===== src/rtl/memory_defs.vh =====
// Shared FSM state encodings for the multiport memory.
`ifndef MEMORY_DEFS_VH
`define MEMORY_DEFS_VH

`define MEM_STATE_CLEAR 1'b0
`define MEM_STATE_READY 1'b1

`endif


===== src/rtl/multiport_memory_pkg.sv =====
// Types shared by the multiport memory top level and its read ports.
package multiport_memory_pkg;

`include "memory_defs.vh"

    // Clear sequencer states; encodings come from the shared header.
    typedef enum logic {
        ST_CLEAR = `MEM_STATE_CLEAR,
        ST_READY = `MEM_STATE_READY
    } mem_state_e;

endpackage


===== src/rtl/memory_read_port.sv =====
// One registered read port of the multiport memory: address decode with
// range check (unmatched addresses yield zero) and, when MEMORY_BYPASS_EN
// is defined, a write-first bypass of the same-cycle write.
module memory_read_port #(
    parameter int CELL_COUNT = 4,
    parameter int LINE_WIDTH = 8,
    parameter int ADDR_WIDTH = $clog2(CELL_COUNT)
) (
    input  logic                  clock,
    input  logic                  reset,
    input  logic                  active,
    input  logic                  read_enable,
    input  logic [ADDR_WIDTH-1:0] read_address,
    input  logic [LINE_WIDTH-1:0] cells [CELL_COUNT],
`ifdef MEMORY_BYPASS_EN
    input  logic                  write_enable,
    input  logic [ADDR_WIDTH-1:0] write_address,
    input  logic [LINE_WIDTH-1:0] write_data,
`endif
    output logic [LINE_WIDTH-1:0] read_data,
    output logic                  read_valid
);

    logic [LINE_WIDTH-1:0] fetch;
    logic                  take;
    logic [LINE_WIDTH-1:0] read_data_q, read_data_d;
    logic                  read_valid_q, read_valid_d;

    // Select the addressed cell (zero when out of range) and compute next outputs.
    always_comb begin
        fetch = '0;
        for (int i = 0; i < CELL_COUNT; i++) begin
            if (read_address == ADDR_WIDTH'(i)) begin
                fetch = cells[i];
            end
        end
`ifdef MEMORY_BYPASS_EN
        if (write_enable && (write_address == read_address)) begin
            fetch = write_data;
        end
`endif
        take         = active & read_enable;
        read_valid_d = take;
        read_data_d  = take ? fetch : read_data_q;
    end

    // Output registers; data holds its last value when the port is idle.
    always_ff @(posedge clock or negedge reset) begin
        if (!reset) begin
            read_data_q  <= '0;
            read_valid_q <= 1'b0;
        end else begin
            read_data_q  <= read_data_d;
            read_valid_q <= read_valid_d;
        end
    end

    assign read_data  = read_data_q;
    assign read_valid = read_valid_q;

endmodule


===== src/rtl/multiport_memory.sv =====
// Multiport memory: one synchronous write port, READ_PORTS registered read
// ports and a self-clearing sequencer that zeroes one cell per cycle after
// reset before raising ready. Define MEMORY_BYPASS_EN for write-first
// read-during-write behaviour; the default is read-first.
module multiport_memory
    import multiport_memory_pkg::*;
#(
    parameter int CELL_COUNT = 4,
    parameter int LINE_WIDTH = 8,
    parameter int READ_PORTS = 2,
    parameter int ADDR_WIDTH = $clog2(CELL_COUNT)
) (
    input  logic                             clock,
    input  logic                             reset,
    input  logic                             write_enable,
    input  logic [ADDR_WIDTH-1:0]            write_address,
    input  logic [LINE_WIDTH-1:0]            write_data,
    input  logic [READ_PORTS-1:0]            read_enable,
    input  logic [READ_PORTS*ADDR_WIDTH-1:0] read_address,
    output logic [READ_PORTS*LINE_WIDTH-1:0] read_data,
    output logic [READ_PORTS-1:0]            read_valid,
    output logic                             ready
);

    localparam logic [ADDR_WIDTH:0]   CELL_LIMIT = (ADDR_WIDTH + 1)'(CELL_COUNT);
    localparam logic [ADDR_WIDTH-1:0] LAST_CELL  = ADDR_WIDTH'(CELL_COUNT - 1);

    mem_state_e            state_q, state_d;
    logic [ADDR_WIDTH-1:0] clear_ptr_q, clear_ptr_d;
    logic                  ready_q, ready_d;

    logic [LINE_WIDTH-1:0] cells_q [CELL_COUNT];

    logic                  user_we;
    logic                  array_we;
    logic [ADDR_WIDTH-1:0] array_addr;
    logic [LINE_WIDTH-1:0] array_data;

    // Array write source: the clear sequencer owns the port until ready,
    // then host writes are accepted if the address is in range.
    always_comb begin
        user_we = ready_q & write_enable & ({1'b0, write_address} < CELL_LIMIT);
        if (state_q == ST_CLEAR) begin
            array_we   = 1'b1;
            array_addr = clear_ptr_q;
            array_data = '0;
        end else begin
            array_we   = user_we;
            array_addr = write_address;
            array_data = write_data;
        end
    end

    // Storage array; deliberately not reset, the sequencer zeroes it instead.
    always_ff @(posedge clock) begin
        if (array_we) begin
            cells_q[array_addr] <= array_data;
        end
    end

    // Clear sequencer next state: walk every cell, then settle in READY.
    always_comb begin
        state_d     = state_q;
        clear_ptr_d = clear_ptr_q;
        ready_d     = ready_q;
        case (state_q)
            ST_CLEAR: begin
                clear_ptr_d = clear_ptr_q + ADDR_WIDTH'(1);
                if (clear_ptr_q == LAST_CELL) begin
                    state_d     = ST_READY;
                    ready_d     = 1'b1;
                    clear_ptr_d = '0;
                end
            end
            default: begin
                state_d = ST_READY;
            end
        endcase
    end

    // Clear sequencer registers; reset restarts clearing from cell 0.
    always_ff @(posedge clock or negedge reset) begin
        if (!reset) begin
            state_q     <= ST_CLEAR;
            clear_ptr_q <= '0;
            ready_q     <= 1'b0;
        end else begin
            state_q     <= state_d;
            clear_ptr_q <= clear_ptr_d;
            ready_q     <= ready_d;
        end
    end

    assign ready = ready_q;

    for (genvar p = 0; p < READ_PORTS; p++) begin : g_port
        memory_read_port #(
            .CELL_COUNT (CELL_COUNT),
            .LINE_WIDTH (LINE_WIDTH),
            .ADDR_WIDTH (ADDR_WIDTH)
        ) u_port (
            .clock         (clock),
            .reset         (reset),
            .active        (ready_q),
            .read_enable   (read_enable[p]),
            .read_address  (read_address[p*ADDR_WIDTH +: ADDR_WIDTH]),
            .cells         (cells_q),
`ifdef MEMORY_BYPASS_EN
            .write_enable  (user_we),
            .write_address (write_address),
            .write_data    (write_data),
`endif
            .read_data     (read_data[p*LINE_WIDTH +: LINE_WIDTH]),
            .read_valid    (read_valid[p])
        );
    end

endmodule


===== config.mk =====
export PLATFORM = asap7
export DESIGN_NAME = multiport_memory
export DESIGN_NICKNAME = d
export VERILOG_FILES = /design/src/rtl/multiport_memory_pkg.sv /design/src/rtl/memory_read_port.sv /design/src/rtl/multiport_memory.sv
export VERILOG_INCLUDE_DIRS = /design/src /design/src/rtl
export SDC_FILE = /design/constraint.sdc
export NUM_CORES = 1
export LEC_CHECK = 0
export BUFFER_PORTS_ARGS = -buffer_cell BUFx2_ASAP7_75t_R
export CAP_MARGIN = 25
export CORE_MARGIN = 1.2
export CORE_UTILIZATION = 55
export CORNER = BC
export CTS_CLUSTER_SIZE = 24
export DETAILED_ROUTE_END_ITERATION = 6
export PLACE_DENSITY_LB_ADDON = 0.12
export SLEW_MARGIN = 20
export SYNTH_ARGS = -nofsm -noshare
export SYNTH_HDL_FRONTEND = slang
export SYNTH_SLANG_ARGS = --single-unit

===== constraint.sdc =====
# times in ps, capacitances in fF
create_clock -name clock -period 370 [get_ports clock]
set_input_delay 74 -clock clock [delete_from_list [all_inputs] [get_ports clock]]
set_output_delay 74 -clock clock [all_outputs]
set_load 2 [all_outputs]

After elaboration in Yosys (flattened, before gate mapping) --
Index checks and enable logic that the tools add are counted. W data, S select, Z words.
Storage, ports and cells: register bits after elaboration 54, latch bits 0, bits in writable memories 0, ROM bits 0, bits of input ports 19, output and inout port bits 19, memories 0
Operators by class: add/sub/neg operators 1, $mul 0, divide/modulo/power cells 0, $lt $le $gt $ge 2, equal/unequal tests 7, shifts and indexed selects 0, multiplexer cells 17, bitwise logic cells 5, reductions and logical operators 4
Operator list (count):
- $mux W8 | 10
- $bwmux W32 | 1
- $demux W8 S2 | 1
- $eq A2 B2 Y1 const B | 5
- $eq A2 B1 Y1 const B | 2
- $logic_not A2 Y1 | 2
- $mux W2 | 2
- $and A1 B1 Y1 | 3
- $ge A3 B3 Y1 const B | 1
- $lt A3 B1 Y1 const B | 1
- $mux W1 | 3
- $not A2 Y3 | 1
- $add A2 B1 Y2 const B | 1
- $reduce_and A2 Y1 | 1
- $logic_and A1 B1 Y1 | 1
- $not A1 Y1 | 1

Longest topological paths before layout --
Gate-level depths: netlist of run 1.
depth in word-level cells 7, depth in mapped cells 6, mapped depth without buffers 4

Modules after synthesis --
A second synthesis of run 1 with hierarchy kept.
Unflattened totals: cells, all modules 302, area, all modules 47.939 um2
By module, submodules not included:
- memory_read_port | times used 2, cells an instance 76, area an instance 13.428 um2, seq. area each 3.412 um2
- multiport_memory | times used 1, cells an instance 150, area an instance 21.083 um2, seq. area each 10.848 um2

Least setup slack after synthesis of run 1 --
Ideal clock, no wire load.
path kind in2reg, start point input write_enable, end point register cells_q[22] in the netlist's numbering, arrival time 161.1 ps, data required time 355.6 ps, path slack 194.6 ps, stages on the path 5, cell sequence INVx2 > OR3x2 > BUFx6f > OR4x1 > OAI21x1
Between the ends: longest elaborated chain between the ends 2
Ends and longest elaborated chain:
- start: declaration | RTL line multiport_memory.sv:15 | input logic write_enable,
- $and A1 B1 Y1 | RTL line multiport_memory.sv:42 | user_we = ready_q & write_enable & ({1'b0, write_address} < CELL_LIMIT);
- $mux W1 | RTL line multiport_memory.sv:43 | if (state_q == ST_CLEAR) begin
- end signal: indexed assignment | RTL line multiport_memory.sv:57 | cells_q[array_addr] <= array_data;
- end: declaration | RTL line multiport_memory.sv:32 | logic [LINE_WIDTH-1:0] cells_q [CELL_COUNT];
Every way passes these cells. A chain may end at the register's enable or synchronous reset.

Worst setup path in the final report of run 1 --
start point register ready_q (netlist: ready), end point output ready
RTL lines:
- start: declaration | RTL line multiport_memory.sv:30 | logic ready_q, ready_d;
- start signal: assignment | RTL line multiport_memory.sv:90 | ready_q <= ready_d;
- end: declaration | RTL line multiport_memory.sv:22 | output logic ready
No word-level cell between the ends.

==> metrics.txt, run 1 <==
status=complete, no violations; Setup Skew=about 4.4 ps; worst path cell trace=INVx4 -> BUFx2; maximum vdd drop=0.00284 V; r2r startpoint=state_q; sw frac=a little under a third; Max FO, Critical Path=6; Crit path largest cell delay=between 50 and 60 ps; Combinational Power Share=between 20% and 30%; Yosys Warn Count=1; fin nets=366; maximum clock rate=4750 MHz; Seq pwr share=a little over half; CP required=between 200 and 300 ps; Net Switching=160 uW; Cell Rows=31; RSZ-0062 raised after global routing=false; TNS Setup=0 ps; Post-Syn Instances=299; worst skew pair latency=around 44 ps; Post-CTS Setup Repair Bufs=0; vias in the first global route=approximately 2600; clock group share of total power=approximately a fifth; HP Class=in2async; R2R Setup Slk=about 180 ps; register area share after synthesis=between 40% and 50%; Final Hold Fails=0; cell area after synthesis=40.6 um2; detailed-route wire length per cell=1.77 um; io pins=38; Die H=~11 um; gr usage total=approximately 7.6%; Bufs on Longest Clock Path=2; first-pass GRT wire length=1230 um; PortBufs=37; fill count=roughly 420; routed vias/inst=approximately 6.7; Final Critical Period=around 210 ps; cts bufs inserted=5; CTS tree=built; Area growth syn-to-layout=10.6%; Core Area=71.4 um2; DP HPWL=~570 um; Starting Density=a little under three fifths; family with the most delay on the worst path=flip-flops; Final Cycle Share=56.8%; GPL Wtd Cong=about 0.54; Worst EP arrival=roughly 140 ps; Routed Antenna Nets=0; R2R cell count=5; Crit path buffers/inverters=2; GRT Residual Overflow=0; Sink Count=54; Worst Setup SP=ready; CP max-delay cell=DFFASRHQNx1; startpoint types=flop; Final Util=about 63%; routed wire length=slightly above 700 um; Die Wd=about 11 um; largest net degree at the start of global routing=24; via count=2765; Reg clk slew, reported paths=about 35 ps; Slew Viols, Final=0; Iter 0 DRT Violations=80; post-synthesis register bit count=54; fraction of layout cells with a size suffix above 1=between 30% and 40%; Crit Path Category=reg2out; worst slew pin tran=80.7 ps; CTS root buf=BUFx2; mean post-synth cell area=0.136 um2; Die ar.=between 100 and 150 um2; detailed-route DRC error count=0; r2r endpoint=cells_q[31]; cts hold-fix bufs=0; P_leak=between 0.02 and 0.025 uW; commonest cells after routing, fill and taps aside=INVx1 (50), BUFx2 (42), AND2x2 (33); depth of the CTS H-tree=2; diode count=0; Internal=between 300 and 400 uW; maximum capacitance violations=0; Resized cells post-CTS=0; Final setup viols=0; Slew headroom=74.8%; Netlist cell types=36; Worst Setup End Kind=primary output; commonest non-fill, non-tap cell in the layout=INVx1; Crit path depth=2; drt pass-1 iters=3; PwrDens=11300 mW/mm2
[Yosys cell counts]
| cell | instances | share of area, % |
|---|---|---|
| NAND2x1 | 10 | 2.2 |
| AO221x1 | 1 | 0.36 |
| INVx3 | 1 | 0.18 |
| OR3x2 | 1 | 0.25 |
| DFFHQNx1 | 32 | 23 |
| BUFx6f | 5 | 1.8 |
| AO22x2 | 1 | 0.36 |
| BUFx5 | 1 | 0.29 |
| OR4x2 | 6 | 1.7 |
| AND3x1 | 1 | 0.22 |
| AND4x1 | 16 | 4.0 |
| BUFx4f | 1 | 0.29 |
| INVx1 | 50 | 5.4 |
| TIEHIx1 | 1 | 0.11 |
| INVx2 | 3 | 0.43 |
| AOI211x1 | 1 | 0.43 |
| OA211x2 | 1 | 0.29 |
| AO21x1 | 23 | 5.0 |
| OR2x2 | 1 | 0.22 |
| XNOR2x2 | 2 | 0.79 |
| OR3x1 | 1 | 0.22 |
| BUFx3 | 6 | 1.3 |
| BUFx2 | 5 | 0.90 |
| AND3x4 | 1 | 0.50 |
| NAND2x2 | 1 | 0.36 |
| AO21x2 | 10 | 2.5 |
| OR4x1 | 11 | 2.8 |
| OAI21x1 | 16 | 4.6 |
| OA21x2 | 2 | 0.50 |
| INVx4 | 1 | 0.22 |
| AO32x1 | 1 | 0.29 |
| DFFASRHQNx1 | 22 | 21 |
| AOI21x1 | 15 | 4.3 |
| AND2x2 | 33 | 7.1 |
| OA222x2 | 15 | 6.5 |
| NOR2x1 | 1 | 0.22 |
[state kept, by name, summed over array words and instances, names as in the netlist]
register / count
state_q: 1
cells_q: 32
clear_ptr_q: 2
g_port.u_port.read_valid: 2
ready: 1
g_port.u_port.read_data: 16
[cell type report]
cell class | instances | area, um2 | share of cell area [%]
clock buffer | 6 | 0.481 | 1.07
multi-input combinational | 171 | 18.5 | 41.2
tap | 62 | 1.81 | 4.03
timing repair buffer | 38 | 2.78 | 6.20
inverter | 55 | 2.52 | 5.62
tie | 22 | 0.962 | 2.14
clock inverter | 2 | 0.146 | 0.325
sequential | 54 | 17.7 | 39.4
[metal layers]
metal	wire length (um)	global-route usage, %	vias up	share of wire [%]
M7	0	0	-	0
M6	0	0	0	0
M5	20	2.35	0	2.8
M4	46	1.84	22	6.3
M3	339	14.7	127	47
M2	319	18.4	1512	44
M1	-	-	1104	-
[logic make-up after synthesis]
kind of cell,after synthesis,synth area share (%)
flops,54,43.5
simple gates,83,19.7
compound gates,86,25.1
xor+xnor,2,0.790
buf+inv,73,10.8
other cells,1,0.108
[worst max path at each step]
stage,endpoint
floorplan,cells_q[22]
global placement,cells_q[23]
detailed placement,cells_q[23]
CTS,ready
global route,ready
finish,ready
[stage by stage]
stage / hold WS (ps) / setup WS (ps) / cells / area, um2 / total power, uW
finish: 31.1 / 160 / 410 / 44.9 / 507
global route: 29.5 / 153 / 410 / 44.9 / 524
CTS: 32.7 / 158 / 410 / 44.9 / 509
detailed placement: 37.5 / 157 / 402 / 44.3 / 415
floorplan: 35.1 / 195 / 320 / 41.5 / 387
global placement: 37.3 / 159 / 402 / 44.3 / 413
[power by group through the flow]
stage               clock [uW]  combinational, uW  sequential, uW
finish                    99.7                131             276
CTS                        101                132             276
global route               107                138             279
floorplan                    0                110             277
global placement             0                130             283
detailed placement           0                131             283
No activity file was read; power rests on OpenSTA's default activity.
==> inputs of run 2 (changes only) <==
clock period = 220 ps   (was 370 ps; I/O delays follow)
==> run 2 against run 1 <==
Compared with the run above:
- utilization up 0.29 points
- sequential power up 68%
- highest routed layer unchanged
- clock-buffer cell count unchanged
- worst setup slack worse by 120 ps
- non-clock buffer count up 1
- final cell count up 0.24%
- combinational power up 68%
- total power up 72%
==> metrics.txt, run 2 (synthesis results as in run 1) <==
Setup Skew=approximately 5.9 ps; Crit path largest cell delay=~70 ps; TNS Setup=0 ps; Post-CTS Setup Repair Bufs=0; Largest register FFs=32; depth of the CTS H-tree=2; Cell Count, Final, Fillers Out=slightly above 400; gr usage total=under 10%; largest net degree at the start of global routing=23; diode count=0; Worst EP arrival=about 210 ps; post-route cell area=between 40 and 50 um2; status=complete, no violations; commonest non-fill, non-tap cell in the layout=INVx1; fin nets=~370; DP HPWL=561 um; Max FO, Critical Path=9; Area after DPL=roughly 44 um2; Die ar.=between 100 and 150 um2; Internal=603 uW; Slew Viols, Final=0; Worst Setup End Kind=flop; fraction of layout cells with a size suffix above 1=a little over a third; io pins=38; cts bufs inserted=5; Bufs on Longest Clock Path=2; area of the multi-input gates=between 15 and 20 um2; Slew headroom=approximately 74%; Post-Place Cells=403; worst slew pin tran=slightly above 80 ps; cts hold-fix bufs=0; Seq pwr share=between 50% and 60%; Combinational Power Share=25.2%; Die Wd=11.0 um; PwrDens=~19000 mW/mm2; Resized cells post-CTS=0; CTS root buf=BUFx2; Final Cycle Share=~83%; maximum vdd drop=between 0.004 and 0.005 V; CP required=between 200 and 300 ps; clock group share of total power=between 20% and 30%; CP max-delay cell=DFFASRHQNx1; Final setup viols=0; RSZ-0062 raised after global routing=false; Core Area=about 71 um2; Starting Density=56.9%; PortBufs=37; Reg clk slew, reported paths=approximately 34 ps; sw frac=a little under a third; fill count=420; worst path cell trace=NOR2x1 -> AO32x1 -> AND3x1 -> OAI21x1; Final Hold Fails=0; routed wire length=707 um; Cell Rows=31; FF/Latch Area=between 15 and 20 um2; commonest cells after routing, fill and taps aside=INVx1 (50), BUFx2 (42), AND2x2 (33); GPL Wtd Cong=between 0.5 and 0.6; Iter 0 DRT Violations=87; HP Class=in2async; drt pass-1 iters=2; first-pass GRT wire length=between 1000 and 1500 um; Routed Antenna Nets=0; detailed-route wire length per cell=~1.7 um; Sink Count=54; P_leak=roughly 0.024 uW; Crit Path Category=reg2reg; vias in the first global route=around 2600; Die H=11.0 um; maximum capacitance violations=0; maximum clock rate=5480 MHz; GRT Residual Overflow=0; startpoint types=flop; Final Critical Period=between 150 and 200 ps; Net Switching=269 uW; Area growth syn-to-layout=11.1%; Final Util=~63%; CTS tree=built; routed vias/inst=about 6.7; worst skew pair latency=45 ps; via count=~2800; detailed-route DRC error count=0; largest register by flop count=cells_q
-- run 2: cell count changes in the layout (fill, tap and decap cells not counted), sizes merged --
| cell | before | now |
|---|---|---|
| BUF | 44 | 45 |
-- run 2: metrics by stage --
stage | setup slack [ps] | hold slack (ps) | total power, uW
6_report | 37.5 | 1.69 | 872
3_3_place_gp | 39.1 | 37.0 | 693
5_1_grt | 33.0 | 0.497 | 901
2_1_floorplan | 60.8 | 27.1 | 651
3_5_place_dp | 37.8 | 37.3 | 696
4_1_cts | 39.6 | 3.19 | 874
-- run 2: path summary, 6_finish.rpt --
| check | start | end | slack, ps | cells past startpoint |
|---|---|---|---|---|
| max | state_q | cells_q[31] | 37 | 4 |
| min | reset | clear_ptr_q[0] | 2 | 1 |
| max reg2reg | state_q | cells_q[31] | 37 | 4 |
| min reg2reg | cells_q[24] | cells_q[24] | 38 | 1 |
| max in group asynchronous | reset | g_port[1].u_port.read_data[6] | 193 | 1 |
| min in group clock | write_data[0] | cells_q[0] | 20 | 3 |
-- run 2: power by group through the flow --
stage | registers, uW | logic [uW] | clock network [uW]
after floorplan | 466 | 185 | 0
after global placement | 475 | 218 | 0
after detailed placement | 475 | 221 | 0
after CTS | 464 | 221 | 189
after global routing | 468 | 232 | 201
final | 464 | 220 | 188
-- run 2: final cells by class --
cell class | instances | share of cell area [%]
multi-input cells | 171 | 41.1
flip-flops and latches | 54 | 39.2
repair buffers | 39 | 6.37
inverters | 55 | 5.59
well taps | 62 | 4.01
tie cells | 22 | 2.13
clock buffers | 6 | 1.33
clock inverters | 2 | 0.323
-- run 2: layer usage --
| metal | up-vias | track usage (%) | part of all wire, % | wire length [um] |
|---|---|---|---|---|
| M3 | 149 | 14.6 | 48 | 336 |
| M1 | 1106 | - | - | - |
| M7 | - | 0 | 0 | 0 |
| M5 | 0 | 2.21 | 2.8 | 20 |
| M2 | 1493 | 17.6 | 42 | 296 |
| M6 | 0 | 0 | 0 | 0 |
| M4 | 26 | 1.87 | 7.5 | 53 |
-- run 2: critical path: cells and delay by family, from the launching register on --
family | cells | cell delay (ps)
compound gates | 2 | 42
flops | 1 | 72
simple gates | 2 | 51
==> inputs of run 3 (changes only) <==
CORE_UTILIZATION = 53   (was 55)
clock period = 150 ps   (was 220 ps; I/O delays follow)
==> run 3 against run 2 <==
Compared with the run above:
- clock-buffer cell count is 1 higher
- clock skew is 0.58 ps lower
- via count is 3.5% higher
- hold slack better by 5.4 ps
- the run now ends with setup timing unresolved
- utilization is 2.2 points higher
- sequential power is 47% higher
- cell area is 5.5% higher
- final cell count is 4.4% higher
==> metrics.txt, run 3 (synthesis results as in run 1) <==
status=complete, but fails checks; failing checks=setup timing; Core Area=72.8 um2; PwrDens=roughly 29000 mW/mm2; P_leak=about 0.026 uW; Starting Density=55.8%; worst slew pin tran=between 60 and 70 ps; GPL Wtd Cong=0.561; fill count=422; RSZ-0062 raised after global routing=true; largest register by flop count=cells_q; Area growth syn-to-layout=17.2%; maximum clock rate=between 5000 and 6000 MHz; Crit Path Category=reg2out; worst skew pair latency=44 ps; FF/Latch Area=17.7 um2; post-route cell area=between 40 and 50 um2; largest net degree at the start of global routing=20; routed wire length=between 700 and 800 um; area of the multi-input gates=roughly 19 um2; CTS root buf=BUFx2; Cell Rows=31; Worst EP arrival=about 140 ps; Slew headroom=about four fifths; detailed-route DRC error count=0; commonest cells after routing, fill and taps aside=INVx1 (50), BUFx2 (34), AND2x2 (33); Hold EP=g_port[0].u_port.read_valid; PortBufs=37; Min-Delay Path Depth=3; HP Class=in2reg; R2R cell count=6; detailed-route wire length per cell=approximately 1.8 um; maximum capacitance violations=0; DP HPWL=around 600 um; Max FO, Critical Path=3; final worst slack=-16.7 ps; CTS tree=built; via count=between 2000 and 3000; Iter 0 DRT Violations=59; drt pass-1 iters=4; commonest non-fill, non-tap cell in the layout=INVx1; Worst Setup End Kind=primary output; CP required=roughly 120 ps; Slew Viols, Final=0; vias in the first global route=approximately 2700; Largest register FFs=32; R2R Setup Slk=-16 ps; Routed Antenna Nets=0; r2r startpoint=ready; hold_sp=read_enable[0]; Final Util=roughly two thirds; diode count=0; WHS=7.12 ps; Bufs on Longest Clock Path=2; routed vias/inst=approximately 6.7; depth of the CTS H-tree=2; Final Hold Fails=0; Final Cycle Share=111%; maximum vdd drop=0.00746 V; Final Critical Period=between 150 and 200 ps; fin nets=385; fraction of layout cells with a size suffix above 1=between 30 and 40%; Die Wd=about 11 um; r2r endpoint=cells_q[31]; Reg clk slew, reported paths=between 30 and 40 ps; startpoint types=flop; Setup Skew=5.34 ps; Die ar.=124 um2; Post-Place Cells=approximately 420; gr usage total=under 10%; Sink Count=54; io pins=38; Area after DPL=approximately 46 um2; overall power=1360 uW; Cell Count, Final, Fillers Out=between 400 and 500; Die H=11.2 um; Final setup viols=45; first-pass GRT wire length=1280 um; cts bufs inserted=5; GRT Residual Overflow=0
-- run 3: cell types whose count changed in the layout (fill, tap and decap cells not counted), moves of 2 or more --
| cell | change |
|---|---|
| BUFx3 | +18 |
| BUFx6f | +6 |
| INVx4 | +2 |
| INVx3 | -2 |
| BUFx2 | -8 |
-- run 3: metal layers --
layer	vias to the layer above	wire (um)	part of all wire, %	global-route usage, %
M6	0	0	0	0
M1	1144	-	-	-
M2	1538	319	41	18.4
M4	24	59	7.6	2.11
M7	-	0	0	0
M3	165	375	48	15.4
M5	0	19	2.5	2.19
-- run 3: repair_timing --
| item | in CTS | in global routing |
|---|---|---|
| hold buffers | 3 | 0 |
| endpoints found under the hold margin | 22 | 0 |
| resized for setup | 9 | 10 |
| pin swaps | 1 | 1 |
| gates cloned | 1 | 1 |
| endpoints found under the setup margin | 33 | 59 |
| setup buffers | 1 | 0 |
-- run 3: cell type report --
| cell class | count | area share (%) |
|---|---|---|
| repair buffers | 55 | 9.96 |
| clock inverters | 1 | 0.153 |
| multi-input cells | 172 | 39.5 |
| clock buffers | 7 | 1.93 |
| repair inverters | 1 | 0.123 |
| tie cells | 22 | 2.02 |
| flip-flops and latches | 54 | 37.1 |
| well taps | 62 | 3.80 |
| inverters | 55 | 5.39 |
-- run 3: worst max path at each step --
stage | startpoint | end | slack [ps] | depth (start not counted)
after floorplan | state_q | cells_q[24] | -7 | 5
after global placement | state_q | cells_q[11] | -2 | 4
after detailed placement | state_q | cells_q[15] | -3 | 4
after CTS | ready | ready | -16 | 3
after global routing | ready | ready | -21 | 3
final | ready | ready | -17 | 3
-- run 3: worst max-delay path, stage by stage (launching register included) --
cell         delay [ps]
DFFASRHQNx1          59
INVx4                10
BUFx6f               13
BUFx6f               11
-- run 3: metrics by stage --
stage	setup TNS, ps	worst slack (ps)
after floorplan	-130	-6.88
after global placement	-23.5	-1.99
after detailed placement	-34.2	-2.96
after CTS	-320	-16.4
after global routing	-562	-20.7
final	-375	-16.7
-- run 3: power by group --
group / total [uW] / internal, uW / switching [uW]
clock: 334 / 155 / 179
sequential: 681 / 612 / 69.3
combinational: 344 / 189 / 155
total: 1360 / 956 / 403
